`config.mk`:
```
export PLATFORM = ihp-sg13g2
export DESIGN_NAME = burst_access_controller_flat
export DESIGN_NICKNAME = d
export VERILOG_FILES = /design/src/rtl/burst_access_controller_if.sv /design/src/rtl/burst_access_controller.sv /design/src/flat_wrapper.sv
export SDC_FILE = /design/constraint.sdc
export NUM_CORES = 1
export LEC_CHECK = 0
export ABC_AREA = 1
export BUFFER_PORTS_ARGS = -buffer_cell sg13g2_buf_2
export CORE_MARGIN = 20
export CORE_UTILIZATION = 36
export DETAILED_ROUTE_END_ITERATION = 12
export HOLD_SLACK_MARGIN = 0.08
export SLEW_MARGIN = 20
export SYNTH_ARGS = -nofsm -noshare
export SYNTH_HDL_FRONTEND = slang
export SYNTH_SLANG_ARGS = --single-unit
```
`constraint.sdc`:
```
create_clock -name clk -period 2 [get_ports clk]
set_input_delay 0.2 -clock clk [delete_from_list [all_inputs] [get_ports clk]]
set_output_delay 0.2 -clock clk [all_outputs]
set_load 0.1 [all_outputs]
```
`src/rtl/burst_access_controller_if.sv`:
```
// Bus between the serial front end / register bank and the burst access
// controller. The master side drives request words and bank read data;
// the slave side (the controller) drives bank writes and read returns.
interface burst_access_controller_if #(
    parameter int SIZE_WORD = 8,
    parameter int NREGWR    = 56,
    parameter int NREGR     = 8
);
    localparam int NREG = NREGWR + NREGR;
    localparam int AW   = $clog2(NREG);

    // Front end and bank side inputs to the controller
    logic [SIZE_WORD-1:0] dataw;
    logic                 valid;
    logic [SIZE_WORD-1:0] data_in;
    logic                 err_clr;

    // Controller outputs
    logic                 we;
    logic [SIZE_WORD-1:0] data_out;
    logic [AW-1:0]        addr;
    logic                 ready;
    logic [SIZE_WORD-1:0] datar;
    logic                 busy;
    logic                 err;

    modport master (
        output dataw, valid, data_in, err_clr,
        input  we, data_out, addr, ready, datar, busy, err
    );

    modport slave (
        input  dataw, valid, data_in, err_clr,
        output we, data_out, addr, ready, datar, busy, err
    );
endinterface

```
`src/rtl/burst_access_controller.sv`:
```
// Burst access controller: decodes header / length / data words from a
// serial front end into single or burst accesses on a register bank.
// Writable registers occupy 0..NREGWR-1, read-only ones NREGWR..NREG-1.
// The address pointer wraps at NREG, and protocol or access violations
// raise a sticky error flag that only err_clr removes.
module burst_access_controller #(
    parameter int SIZE_WORD = 8,
    parameter int NREGWR    = 56,
    parameter int NREGR     = 8
) (
    input  logic                     clk,
    input  logic                     rst,
    burst_access_controller_if.slave bus
);
    localparam int NREG = NREGWR + NREGR;
    localparam int AW   = $clog2(NREG);

    // Header needs a write bit and a burst bit above the address field.
    generate
        if (AW > SIZE_WORD - 2) begin : g_bad_cfg
            $error("burst_access_controller: address field does not fit in the header word");
        end
    endgenerate

    // Constants widened by one bit so that NREG and NREGWR themselves fit
    // even when the register count is an exact power of two.
    localparam logic [AW:0]   NREG_X   = (AW+1)'(NREG);
    localparam logic [AW:0]   NREGWR_X = (AW+1)'(NREGWR);
    localparam logic [AW-1:0] LAST_PTR = AW'(NREG - 1);

    typedef enum logic [2:0] {
        S_IDLE,
        S_LEN,
        S_WRITE,
        S_READ,
        S_RDATA
    } state_t;

    state_t               state_q;
    logic                 dir_wr_q;   // direction latched from the header
    logic [AW-1:0]        ptr_q;
    logic [SIZE_WORD-1:0] cnt_q;
    logic                 we_q;
    logic [SIZE_WORD-1:0] data_out_q;
    logic [AW-1:0]        addr_q;
    logic                 ready_q;
    logic [SIZE_WORD-1:0] datar_q;
    logic                 err_q;

    logic [AW-1:0]        ptr_d;
    logic [SIZE_WORD-1:0] cnt_d;
    logic [AW-1:0]        hdr_addr_d;
    logic                 hdr_wr_d;
    logic                 hdr_burst_d;
    logic                 hdr_bad_d;
    logic                 wr_ok_d;

    // Header field extraction, wrapped pointer step and count step.
    always_comb begin
        hdr_addr_d  = bus.dataw[AW-1:0];
        hdr_wr_d    = bus.dataw[SIZE_WORD-1];
        hdr_burst_d = bus.dataw[SIZE_WORD-2];
        hdr_bad_d   = ({1'b0, hdr_addr_d} >= NREG_X);
        wr_ok_d     = ({1'b0, ptr_q} < NREGWR_X);
        ptr_d       = (ptr_q == LAST_PTR) ? '0 : ptr_q + AW'(1);
        cnt_d       = cnt_q - SIZE_WORD'(1);
    end

    // Transaction FSM with registered bank and return outputs. The error
    // clear is applied first so that any error set later in the same
    // cycle overrides it.
    always_ff @(posedge clk or negedge rst) begin
        if (!rst) begin
            state_q    <= S_IDLE;
            dir_wr_q   <= 1'b0;
            ptr_q      <= '0;
            cnt_q      <= '0;
            we_q       <= 1'b0;
            data_out_q <= '0;
            addr_q     <= '0;
            ready_q    <= 1'b0;
            datar_q    <= '0;
            err_q      <= 1'b0;
        end else begin
            we_q    <= 1'b0;
            ready_q <= 1'b0;
            if (bus.err_clr) begin
                err_q <= 1'b0;
            end

            unique case (state_q)
                S_IDLE: begin
                    if (bus.valid) begin
                        if (hdr_bad_d) begin
                            err_q <= 1'b1;
                        end else begin
                            ptr_q    <= hdr_addr_d;
                            dir_wr_q <= hdr_wr_d;
                            if (hdr_burst_d) begin
                                state_q <= S_LEN;
                            end else begin
                                cnt_q   <= SIZE_WORD'(1);
                                state_q <= hdr_wr_d ? S_WRITE : S_READ;
                            end
                        end
                    end
                end

                S_LEN: begin
                    if (bus.valid) begin
                        if (bus.dataw == '0) begin
                            err_q   <= 1'b1;
                            state_q <= S_IDLE;
                        end else begin
                            cnt_q   <= bus.dataw;
                            state_q <= dir_wr_q ? S_WRITE : S_READ;
                        end
                    end
                end

                S_WRITE: begin
                    if (bus.valid) begin
                        addr_q     <= ptr_q;
                        data_out_q <= bus.dataw;
                        // Writes into the read-only region are dropped and flagged.
                        if (wr_ok_d) begin
                            we_q <= 1'b1;
                        end else begin
                            err_q <= 1'b1;
                        end
                        ptr_q <= ptr_d;
                        cnt_q <= cnt_d;
                        if (cnt_q == SIZE_WORD'(1)) begin
                            state_q <= S_IDLE;
                        end
                    end
                end

                S_READ: begin
                    if (bus.valid) begin
                        addr_q  <= ptr_q;
                        ptr_q   <= ptr_d;
                        cnt_q   <= cnt_d;
                        state_q <= S_RDATA;
                    end
                end

                // Bank data for addr_q is valid now; valid is ignored here.
                S_RDATA: begin
                    datar_q <= bus.data_in;
                    ready_q <= 1'b1;
                    state_q <= (cnt_q != '0) ? S_READ : S_IDLE;
                end

                default: begin
                    state_q <= S_IDLE;
                end
            endcase
        end
    end

    assign bus.we       = we_q;
    assign bus.data_out = data_out_q;
    assign bus.addr     = addr_q;
    assign bus.ready    = ready_q;
    assign bus.datar    = datar_q;
    assign bus.err      = err_q;
    assign bus.busy     = (state_q != S_IDLE);

endmodule

```
`src/flat_wrapper.sv`:
```
// flat-port wrapper written by rule: the top's interface ports become plain ports
module burst_access_controller_flat 
#(
    parameter int SIZE_WORD = 8,
    parameter int NREGWR    = 56,
    parameter int NREGR     = 8
)
  (clk, rst, bus_dataw, bus_valid, bus_data_in, bus_err_clr, bus_we, bus_data_out, bus_addr, bus_ready, bus_datar, bus_busy, bus_err);
  burst_access_controller_if #(.SIZE_WORD(SIZE_WORD), .NREGWR(NREGWR), .NREGR(NREGR)) bus_i ();
  input  logic clk;
  input  logic rst;
  input wire logic [$bits(bus_i.dataw)-1:0] bus_dataw;
  input wire logic [$bits(bus_i.valid)-1:0] bus_valid;
  input wire logic [$bits(bus_i.data_in)-1:0] bus_data_in;
  input wire logic [$bits(bus_i.err_clr)-1:0] bus_err_clr;
  output wire logic [$bits(bus_i.we)-1:0] bus_we;
  output wire logic [$bits(bus_i.data_out)-1:0] bus_data_out;
  output wire logic [$bits(bus_i.addr)-1:0] bus_addr;
  output wire logic [$bits(bus_i.ready)-1:0] bus_ready;
  output wire logic [$bits(bus_i.datar)-1:0] bus_datar;
  output wire logic [$bits(bus_i.busy)-1:0] bus_busy;
  output wire logic [$bits(bus_i.err)-1:0] bus_err;
  assign bus_i.dataw = bus_dataw;
  assign bus_i.valid = bus_valid;
  assign bus_i.data_in = bus_data_in;
  assign bus_i.err_clr = bus_err_clr;
  assign bus_we = bus_i.we;
  assign bus_data_out = bus_i.data_out;
  assign bus_addr = bus_i.addr;
  assign bus_ready = bus_i.ready;
  assign bus_datar = bus_i.datar;
  assign bus_busy = bus_i.busy;
  assign bus_err = bus_i.err;
  burst_access_controller #(.SIZE_WORD(SIZE_WORD), .NREGWR(NREGWR), .NREGR(NREGR)) u_core (.clk(clk), .rst(rst), .bus(bus_i));
endmodule
```
==> results.yml, run 1 <==
status:
  outcome: "finished clean"
synth:
  synth-seq-cells: 43
  yosysMostFrequentCell: "nand2_1"
  synth_common_cells: "nand2_1 (51), dfrbpq_1 (43), nor2_1 (33)"
  synth_area_um2: 3780
  synth_cells: 242
  synth_seq_area_share_pct: 55.7
  yosysTopAreaCellShare_pct: 55.7
  syn-num-nets: 262
  yosys_warnings: 1
  synth.distinct_cells: 23
  synth_area_leader_cell: "dfrbpq_1"
  synthFlopType: "dfrbpq_1"
  syn_avg_cell_area_um2: 15.6
  synthTopCellsByArea: "dfrbpq_1 (56%), nand2_1 (9.8%), nor2_1 (6.3%), a21oi_1 (5.3%), inv_1 (4.5%)"
clocking:
  cts_tree: "built"
  clock-sinks: 43
  cts_root_buf: "buf_4"
  clock_path_buffers: 2
  htreeDepth: 3
  clkTransAtPathRegs_ns: 0.05
  cts-resized-gates: 0
  clkLatencyLatePin_ns: 0.23
  cts_hold_buf: 0
  postCtsSetupRepairBufs: 0
  cts-buffers-inserted: 9
route:
  routed_wl_um: 7370
  wl_per_cell_um: 23.7
  firstDrtPassIters: 4
  first_iter_violations: 104
  vias_per_cell: 5.71
  vias: 1775
  ant_nets: 0
  drc: 0
die:
  rows: 26
  core-area_um2: 10000
  fp.dieH_um: 142
  die_area_um2: 20300
  die_w_um: 142
  n_tap_cell: 0
  initial_core_util_pct: 37.6
  ios: 46
sta:
  final.setup.tns_ns: 0
  rsz0062_at_grt: "false"
  min_period_over_period_pct: 68.4
  holdWs_ns: 0.153
  finalSetupViolCount: 0
  drv_fanout: 0
  tightest_slew_ns: 0.273
  timing_hold_violations_final: 0
  clock-skew-final_ns: 0.00743
  period_needed_ns: 1.37
  slew_headroom_pct: 89.1
  drv_slew: 0
  max_clock_freq_mhz: 731
final_layout:
  drive_above_1_share_pct: 19.0
  fin_cells: 311
  nets: 328
  n_antenna_cell: 0
  syn_to_final_growth_pct: 16.6
worst_hold_path:
  min_from: "bus_data_in[3]"
  hold_class: "input pin to flip-flop"
place:
  placed_cells: 297
  gp_congestion: 0.489
  dpl.hpwl_um: 5900
  port_buffers: 45
pwr:
  swShare_pct: 41.5
  leakage_nw: 370
  p_int_mw: 2.26
  pwr-share-seq_pct: 47.3
  power_switching_mw: 1.60
  comb_power_share_pct: 43.2
  vdd_drop_max_mv: 7.14
  clock_power_share_pct: 9.5
  powerDensity_nw_per_um2: 876
critical_path:
  r2r_slack_ns: 0.63
  crit_type: "flip-flop to flip-flop"
  r2r-start: "u_core.state_q[1]"
  r2r_cells: 9
  cp-end-kind: "flip-flop"
  crit_required_ns: 2.12
  crit_start: "u_core.state_q[1]"
  crit_end: "u_core.cnt_q[5]"
  r2r-end: "u_core.cnt_q[5]"
  critPathLaunchType: "flip-flop"
  crit_fanout: 8
  arrival_ns: 1.48
global_routing:
  grt_usage_pct: 5.17
  metal3_usage_pct: 8.90
  grtUsagemetal2_pct: 11.9
  grt_antenna_before_repair: 0
  use_metal4_pct: 0.257
  grt_pass1_vias: 1837
  grt_pass1_wl_um: 11400
  top_usage_layer: "Metal2"
  grt_max_degree: 9
  grt_overflow_total: 0
run:
  max-cap-violations: 0
-- worst min-delay path by stage --
stage / endpoint / depth (start not counted)
after global placement: u_core.bus.data_out[5] / 2
after global routing: u_core.bus.datar[3] / 2
after detailed placement: u_core.bus.data_out[5] / 2
after floorplan: u_core.dir_wr_q / 2
after CTS: u_core.bus.datar[3] / 2
final: u_core.bus.datar[3] / 2
-- cells by family after synthesis --
| kind of cell | count (synthesis) | synth area share (%) |
|---|---|---|
| simple gates | 106 | 21.9 |
| compound gates | 44 | 10.8 |
| flops | 43 | 55.7 |
| buf+inv | 36 | 5.71 |
| mux | 9 | 4.32 |
| xor+xnor | 4 | 1.54 |
-- critical path, cell delays in order (launching register included) --
cell and delay [ns]:
dfrbpq_1 0.22, nor2_2 0.15, nand2_2 0.17, o21ai_1 0.20
nor2_2 0.10, buf_1 0.13, buf_1 0.14, nand2_1 0.05
nand2_1 0.05, nand2_1 0.03
-- area by class of cell --
class,count,area (um^2)
multi-input combinational,163,1460
clock inverter,5,27.2
fill,623,5640
clock buffer,9,131
timing repair buffer,59,510
sequential,43,2110
inverter,32,176
-- placed cells by master, fill, tap and decap left out, types with 2 or more instances in the layout --
cell type,synthesis,routed
nor3_1,7,7
nor2_1,33,33
nor2b_1,2,2
nand3_1,3,3
nand2_1,51,51
o21ai_1,16,16
buf_1,1,14
a21oi_1,22,22
nor2_2,2,2
nand2b_1,4,4
mux2_1,9,9
inv_1,31,36
dfrbpq_1,43,43
buf_2,2,45
buf_4,1,9
a22oi_1,6,6
xnor2_1,3,3
-- registers in the layout (all words and copies together), names as in the netlist, 3 cells and up --
name                 count
u_core.state_q           3
u_core.bus.addr          6
u_core.bus.datar         8
u_core.ptr_q             6
u_core.cnt_q             8
u_core.bus.data_out      8
-- routing by layer --
| metal | wire length [um] | vias up |
|---|---|---|
| Metal5 | 0 | - |
| Metal4 | 198 | 0 |
| Metal3 | 3450 | 41 |
| Metal2 | 3730 | 788 |
| Metal1 | - | 946 |
-- stage by stage --
stage / setup slack (ns) / utilization [%] / power, mW / instance area, um^2
floorplan: 0.714 / - / 3.14 / 3780
global placement: 0.771 / 42.3 / 3.50 / 4250
detailed placement: 0.667 / 42.3 / 3.52 / 4250
CTS: 0.655 / 43.9 / 3.90 / 4410
global route: 0.511 / 43.9 / 4.07 / 4410
finish: 0.632 / 43.9 / 3.86 / 4410
-- power groups by stage --
| stage | logic [mW] | registers (mW) | clock network [mW] |
|---|---|---|---|
| 2_1_floorplan | 0.612 | 2.53 | 0 |
| 3_3_place_gp | 1.66 | 1.84 | 0 |
| 3_5_place_dp | 1.68 | 1.84 | 0 |
| 4_1_cts | 1.68 | 1.83 | 0.391 |
| 5_1_grt | 1.79 | 1.86 | 0.419 |
| 6_report | 1.67 | 1.83 | 0.367 |
Note: power is estimated with default switching activity, not from simulation.
==> inputs of run 2 (changes only) <==
--- a/config.mk
+++ b/config.mk
@@ -5,7 +5,7 @@
 export SDC_FILE = /design/constraint.sdc
 export NUM_CORES = 1
 export LEC_CHECK = 0
-export ABC_AREA = 1
+export ABC_AREA = 0
 export BUFFER_PORTS_ARGS = -buffer_cell sg13g2_buf_2
 export CORE_MARGIN = 20
 export CORE_UTILIZATION = 36
==> constraint.sdc (replaced) <==
create_clock -name clk -period 1.14 [get_ports clk]
set_input_delay 0.114 -clock clk [delete_from_list [all_inputs] [get_ports clk]]
set_output_delay 0.114 -clock clk [all_outputs]
set_load 0.1 [all_outputs]
==> results.yml, run 2 <==
status:
  outcome: "finished clean"
route:
  vias_per_cell: 6.20
  routed_wl_um: 7350
  firstDrtPassIters: 4
  vias: 1706
  metal4_length_um: 115
  drt-metal2-wl_um: 3860
  wl_per_cell_um: 26.7
  ant_nets: 0
  metal3_length_um: 3370
  drc: 0
  first_iter_violations: 77
final_layout:
  final_cell_mix: "buf_2 (51), dfrbpq_1 (41), o21ai_1 (31)"
  n_antenna_cell: 0
  syn_to_final_growth_pct: 22.2
  nets: 292
  final_common_cell: "buf_2"
  fin_area_um2: 4580
  drive_above_1_share_pct: 28.0
global_routing:
  grt_overflow_total: 0
  grt_pass1_vias: 1729
  use_metal4_pct: 0
  grt_usage_pct: 5.16
  top_usage_layer: "Metal2"
  grt_antenna_before_repair: 0
  metal3_usage_pct: 8.07
  grt_max_degree: 9
  grt_pass1_wl_um: 11300
  grtUsagemetal2_pct: 13.2
worst_hold_path:
  hold_class: "input pin to flip-flop"
sta:
  timing_hold_violations_final: 0
  tightest_slew_ns: 0.221
  slew_headroom_pct: 91.2
  clock-skew-final_ns: 0.00666
  min_period_over_period_pct: 93.1
  rsz0062_at_grt: "false"
  period_needed_ns: 1.06
  drv_fanout: 0
  finalSetupViolCount: 0
  max_clock_freq_mhz: 942
  final.setup.tns_ns: 0
  drv_slew: 0
clocking:
  cts_root_buf: "buf_4"
  clkLatencyLatePin_ns: 0.23
  clock_path_buffers: 2
  postCtsSetupRepairBufs: 0
  cts-buffers-inserted: 9
  clkTransAtPathRegs_ns: 0.05
  clock-sinks: 43
  cts_tree: "built"
  htreeDepth: 3
critical_path:
  crit_fanout: 8
  crit_required_ns: 1.03
  crit_chain: "nor3_2 > inv_2 > buf_1 > buf_8"
  crit_type: "flip-flop to primary output"
  cp-end-kind: "primary output"
  path_delay_family: "buffers and inverters"
  arrival_ns: 0.95
  critPathLaunchType: "flip-flop"
  slowest_delay_ns: 0.23
  crit_slowest_cell: "dfrbpq_2"
  crit_buf_inv: 3
die:
  fp.dieH_um: 142
  initial_core_util_pct: 37.5
  die_w_um: 142
  die_area_um2: 20200
  rows: 26
  core-area_um2: 10000
  n_tap_cell: 0
  ios: 46
synth:
  synth_cells: 190
  synth_area_um2: 3750
  synth-seq-cells: 43
  synthTopCellsByArea: "dfrbpq_1 (56%), mux2_1 (11%), o21ai_1 (7.5%), a22oi_1 (3.2%), nor2_1 (2.7%)"
  yosysTopAreaCellShare_pct: 56.2
  synth.distinct_cells: 28
  yosys_warnings: 1
  synth_common_cells: "dfrbpq_1 (43), o21ai_1 (31), mux2_1 (22)"
  syn-num-nets: 210
  synth_seq_area_share_pct: 56.2
  synthFlopType: "dfrbpq_1"
  syn_avg_cell_area_um2: 19.7
  yosysMostFrequentCell: "dfrbpq_1"
  synth_area_leader_cell: "dfrbpq_1"
run:
  max-cap-violations: 0
pwr:
  leakage_nw: 363
  vdd_drop_max_mv: 12.4
  powerDensity_nw_per_um2: 1570
place:
  placed_cell_area_um2: 4260
  dpl.hpwl_um: 5590
  gp_congestion: 0.497
  port_buffers: 45
run 2: cell types whose count changed after synthesis, sizes merged, moves of 4 or more:
cell / delta
nand2: -45
o21ai: +15
a21o: +4
and2: +5
a22oi: +5
mux2: +13
inv: -24
buf: +6
a21oi: -14
nor4: +4
nor2: -18
run 2: what timing repair did:
item | CTS | global route
gates resized for setup | 2 | 3
hold endpoints to repair | 9 | 0
endpoints found under the setup margin | 1 | 3
pin swaps | 0 | 0
hold buffers | 9 | 0
run 2: path summary, 6_finish.rpt:
path,from,to,slack (ns),cells past startpoint
hold / removal,bus_valid,u_core.bus.err,0.10,3
min in group asynchronous,rst,u_core.bus.data_out[3],0.11,1
setup reg to reg,u_core.cnt_q[0],u_core.state_q[0],0.10,4
max in group asynchronous,rst,u_core.bus.datar[0],0.69,3
setup / recovery,u_core.state_q[0],bus_busy,0.08,4
hold reg to reg,u_core.bus.addr[3],u_core.bus.addr[3],0.29,2
run 2: metal layers:
layer / share of wire (%) / vias to the layer above
Metal5: 0 / -
Metal4: 1.6 / 0
Metal3: 46 / 34
Metal2: 53 / 790
Metal1: - / 882
run 2: cells by family after synthesis:
kind of cell	share of synthesized area (%)
AOI/OAI and AO/OA	14.1
DFF	56.2
buffers and inverters	4.70
muxes	10.6
and+or+nand+nor	14.3
run 2: final cells by class:
cell class                      count  area (um^2)
Inverter                            8         45.4
Clock buffer                        9          131
Multi-Input combinational cell    129         1470
Clock inverter                      5         27.2
Timing Repair Buffer               81          802
Fill cell                         603         5420
Sequential cell                    43         2110
run 2: per-stage QoR:
step                      setup slack, ns  total power, mW  hold slack, ns  std cells  util, %
after CTS                          0.0190             7.21          0.0919        275     45.7
after global placement             0.0555             6.48           0.272        252     42.6
after floorplan                     0.141             5.82           0.211        190        -
final                              0.0789             7.19           0.100        275     45.8
after global routing              0.00833             7.52          0.0909        275     45.8
after detailed placement           0.0529             6.50           0.276        252     42.6
run 2: worst reg2reg max path, stage delays in order (launching register included):
cell and delay [ns]:
dfrbpq_1 0.22, or4_1 0.31, o21ai_1 0.16, nand3_1 0.12, mux2_1 0.13
run 2: power breakdown:
part,internal [mW],total [mW],switching (mW)
Combinational,0.978,3.28,2.30
Sequential,2.97,3.25,0.279
Clock,0.303,0.660,0.357
Total,4.25,7.19,2.94
==> inputs of run 3 (changes only) <==
--- a/config.mk
+++ b/config.mk
@@ -5,7 +5,7 @@
 export SDC_FILE = /design/constraint.sdc
 export NUM_CORES = 1
 export LEC_CHECK = 0
-export ABC_AREA = 0
+export ABC_AREA = 1
 export BUFFER_PORTS_ARGS = -buffer_cell sg13g2_buf_2
 export CORE_MARGIN = 20
 export CORE_UTILIZATION = 36
==> constraint.sdc (replaced) <==
create_clock -name clk -period 1.1 [get_ports clk]
set_input_delay 0.11 -clock clk [delete_from_list [all_inputs] [get_ports clk]]
set_output_delay 0.11 -clock clk [all_outputs]
set_load 0.1 [all_outputs]
==> results.yml, run 3 (synthesis gave the netlist of run 1 again) <==
clocking:
  cts_root_buf: "buf_4"
  clkTransAtPathRegs_ns: 0.05
  clock-sinks: 43
  htreeDepth: 3
  cts_tree: "built"
  cts-buffers-inserted: 9
  clkLatencyLatePin_ns: 0.23
  clock_path_buffers: 2
place:
  gp_congestion: 0.489
  dpl.hpwl_um: 5680
  placed_cells: 303
  dp_slack_ns: 0.0782
  port_buffers: 45
  placed_cell_area_um2: 4340
run:
  max-cap-violations: 0
critical_path:
  crit_start: "u_core.state_q[2]"
  crit_type: "flip-flop to primary output"
  r2r-start: "u_core.state_q[1]"
  path_delay_family: "buffers and inverters"
  r2r-end: "u_core.bus.data_out[2]"
  cp-end-kind: "primary output"
  crit_fanout: 5
  crit_slowest_cell: "dfrbpq_2"
  crit_required_ns: 0.99
  critPathLaunchType: "flip-flop"
  r2r_slack_ns: 0.11
  slowest_delay_ns: 0.21
  crit_chain: "nor2_2 > nand2_2 > buf_1 > buf_8"
  r2r_cells: 6
  crit_buf_inv: 2
  arrival_ns: 0.89
final_layout:
  drive_above_1_share_pct: 22.2
  nets: 344
  n_antenna_cell: 0
  final_cell_mix: "nand2_1 (48), buf_2 (48), dfrbpq_1 (41)"
  fillerInstances: 591
  syn_to_final_growth_pct: 24.3
  fin_area_um2: 4700
  fin_cells: 329
sta:
  rsz0062_at_grt: "false"
  fin_ws_ns: 0.103
  max_clock_freq_mhz: 1000
  period_needed_ns: 0.997
  drv_slew: 0
  final.setup.tns_ns: 0
  slew_headroom_pct: 89.4
  clock-skew-final_ns: 0.00521
  min_period_over_period_pct: 90.7
  tightest_slew_ns: 0.267
  finalSetupViolCount: 0
  drv_fanout: 0
  timing_hold_violations_final: 0
worst_hold_path:
  holdPathEnd: "u_core.ptr_q[3]"
  min_from: "bus_dataw[3]"
  hold_class: "input pin to flip-flop"
  hold-path-cell-count: 3
global_routing:
  grt_antenna_before_repair: 0
  grt_overflow_total: 0
  grt_max_degree: 9
  grt_pass1_wl_um: 11000
  grt_usage_pct: 4.94
  grt_pass1_vias: 1829
route:
  first_iter_violations: 77
  drc: 0
  firstDrtPassIters: 4
  vias_per_cell: 5.48
  routed_wl_um: 7080
  vias: 1803
  wl_per_cell_um: 21.5
  ant_nets: 0
die:
  n_tap_cell: 0
  die_area_um2: 20300
  core-area_um2: 10000
  fp.dieH_um: 142
  die_w_um: 142
  rows: 26
  initial_core_util_pct: 37.6
  ios: 46
pwr:
  swShare_pct: 41.0
  p_int_mw: 4.23
  pwr-share-seq_pct: 46.3
  clock_power_share_pct: 9.7
  power_switching_mw: 2.94
  comb_power_share_pct: 44.0
  vdd_drop_max_mv: 9.98
  leakage_nw: 360
  powerDensity_nw_per_um2: 1520
status:
  outcome: "finished clean"
==> run 3: changes by cell type in the layout (fill, tap and decap cells not counted), sizes merged, moves of 13 or more <==
cell / before / now
a21oi: 8 / 22
nor2: 17 / 35
nand2: 7 / 52
inv: 13 / 37
o21ai: 31 / 16
mux2: 22 / 9
==> run 3: area by class of cell <==
cell class                 count  area [um^2]  area share [%]
clock inverter                 5         27.2           0.579
inverter                      32          176            3.74
multi-input combinational    163         1480            31.5
clock buffer                  11          145            3.09
sequential                    43         2110            44.9
timing repair buffer          75          762            16.2
==> run 3: stage by stage <==
| stage | util, % | power (mW) | hold WS, ns |
|---|---|---|---|
| 3_5_place_dp | 43.2 | 6.45 | 0.281 |
| 4_1_cts | 46.2 | 7.18 | 0.0838 |
| 2_1_floorplan | - | 5.73 | 0.207 |
| 3_3_place_gp | 43.2 | 6.42 | 0.279 |
| 6_report | 46.8 | 7.16 | 0.0950 |
| 5_1_grt | 46.8 | 7.55 | 0.0807 |
==> run 3: per-layer routing <==
layer	up-vias	wire (um)	GRT usage (%)
Metal3	39	3210	8.27
Metal1	987	-	-
Metal4	0	226	0
Metal2	777	3650	11.9
Metal5	-	0	0
==> run 3: worst register-to-register path, stage delays in order, from the launching register on <==
cell,delay (ns)
dfrbpq_2,0.21
inv_1,0.06
nor3_1,0.15
nand2_2,0.11
buf_1,0.14
buf_1,0.12
o21ai_1,0.09
==> run 3: worst max path at each step <==
| stage | endpoint | slack (ns) | depth (start not counted) |
|---|---|---|---|
| 4_1_cts | bus_busy | 0.04 | 4 |
| 3_5_place_dp | u_core.cnt_q[6] | 0.08 | 7 |
| 3_3_place_gp | u_core.cnt_q[6] | 0.10 | 7 |
| 6_report | bus_busy | 0.10 | 4 |
| 5_1_grt | u_core.cnt_q[7] | 0.002 | 7 |
| 2_1_floorplan | u_core.cnt_q[0] | -0.14 | 6 |
==> run 3: power by group through the flow <==
stage / Combinational [mW] / Sequential, mW / Clock [mW]
global placement: 3.08 / 3.33 / 0
global route: 3.39 / 3.37 / 0.783
floorplan: 1.13 / 4.60 / 0
CTS: 3.14 / 3.32 / 0.722
finish: 3.15 / 3.32 / 0.695
detailed placement: 3.11 / 3.34 / 0
==> run 3: repair_timing <==
| action | in CTS | in global routing |
|---|---|---|
| setup buffers | 0 | 0 |
| endpoints found under the hold margin | 8 | 2 |
| resized for setup | 1 | 5 |
| hold buffers | 8 | 2 |
| setup endpoints to repair | 1 | 9 |
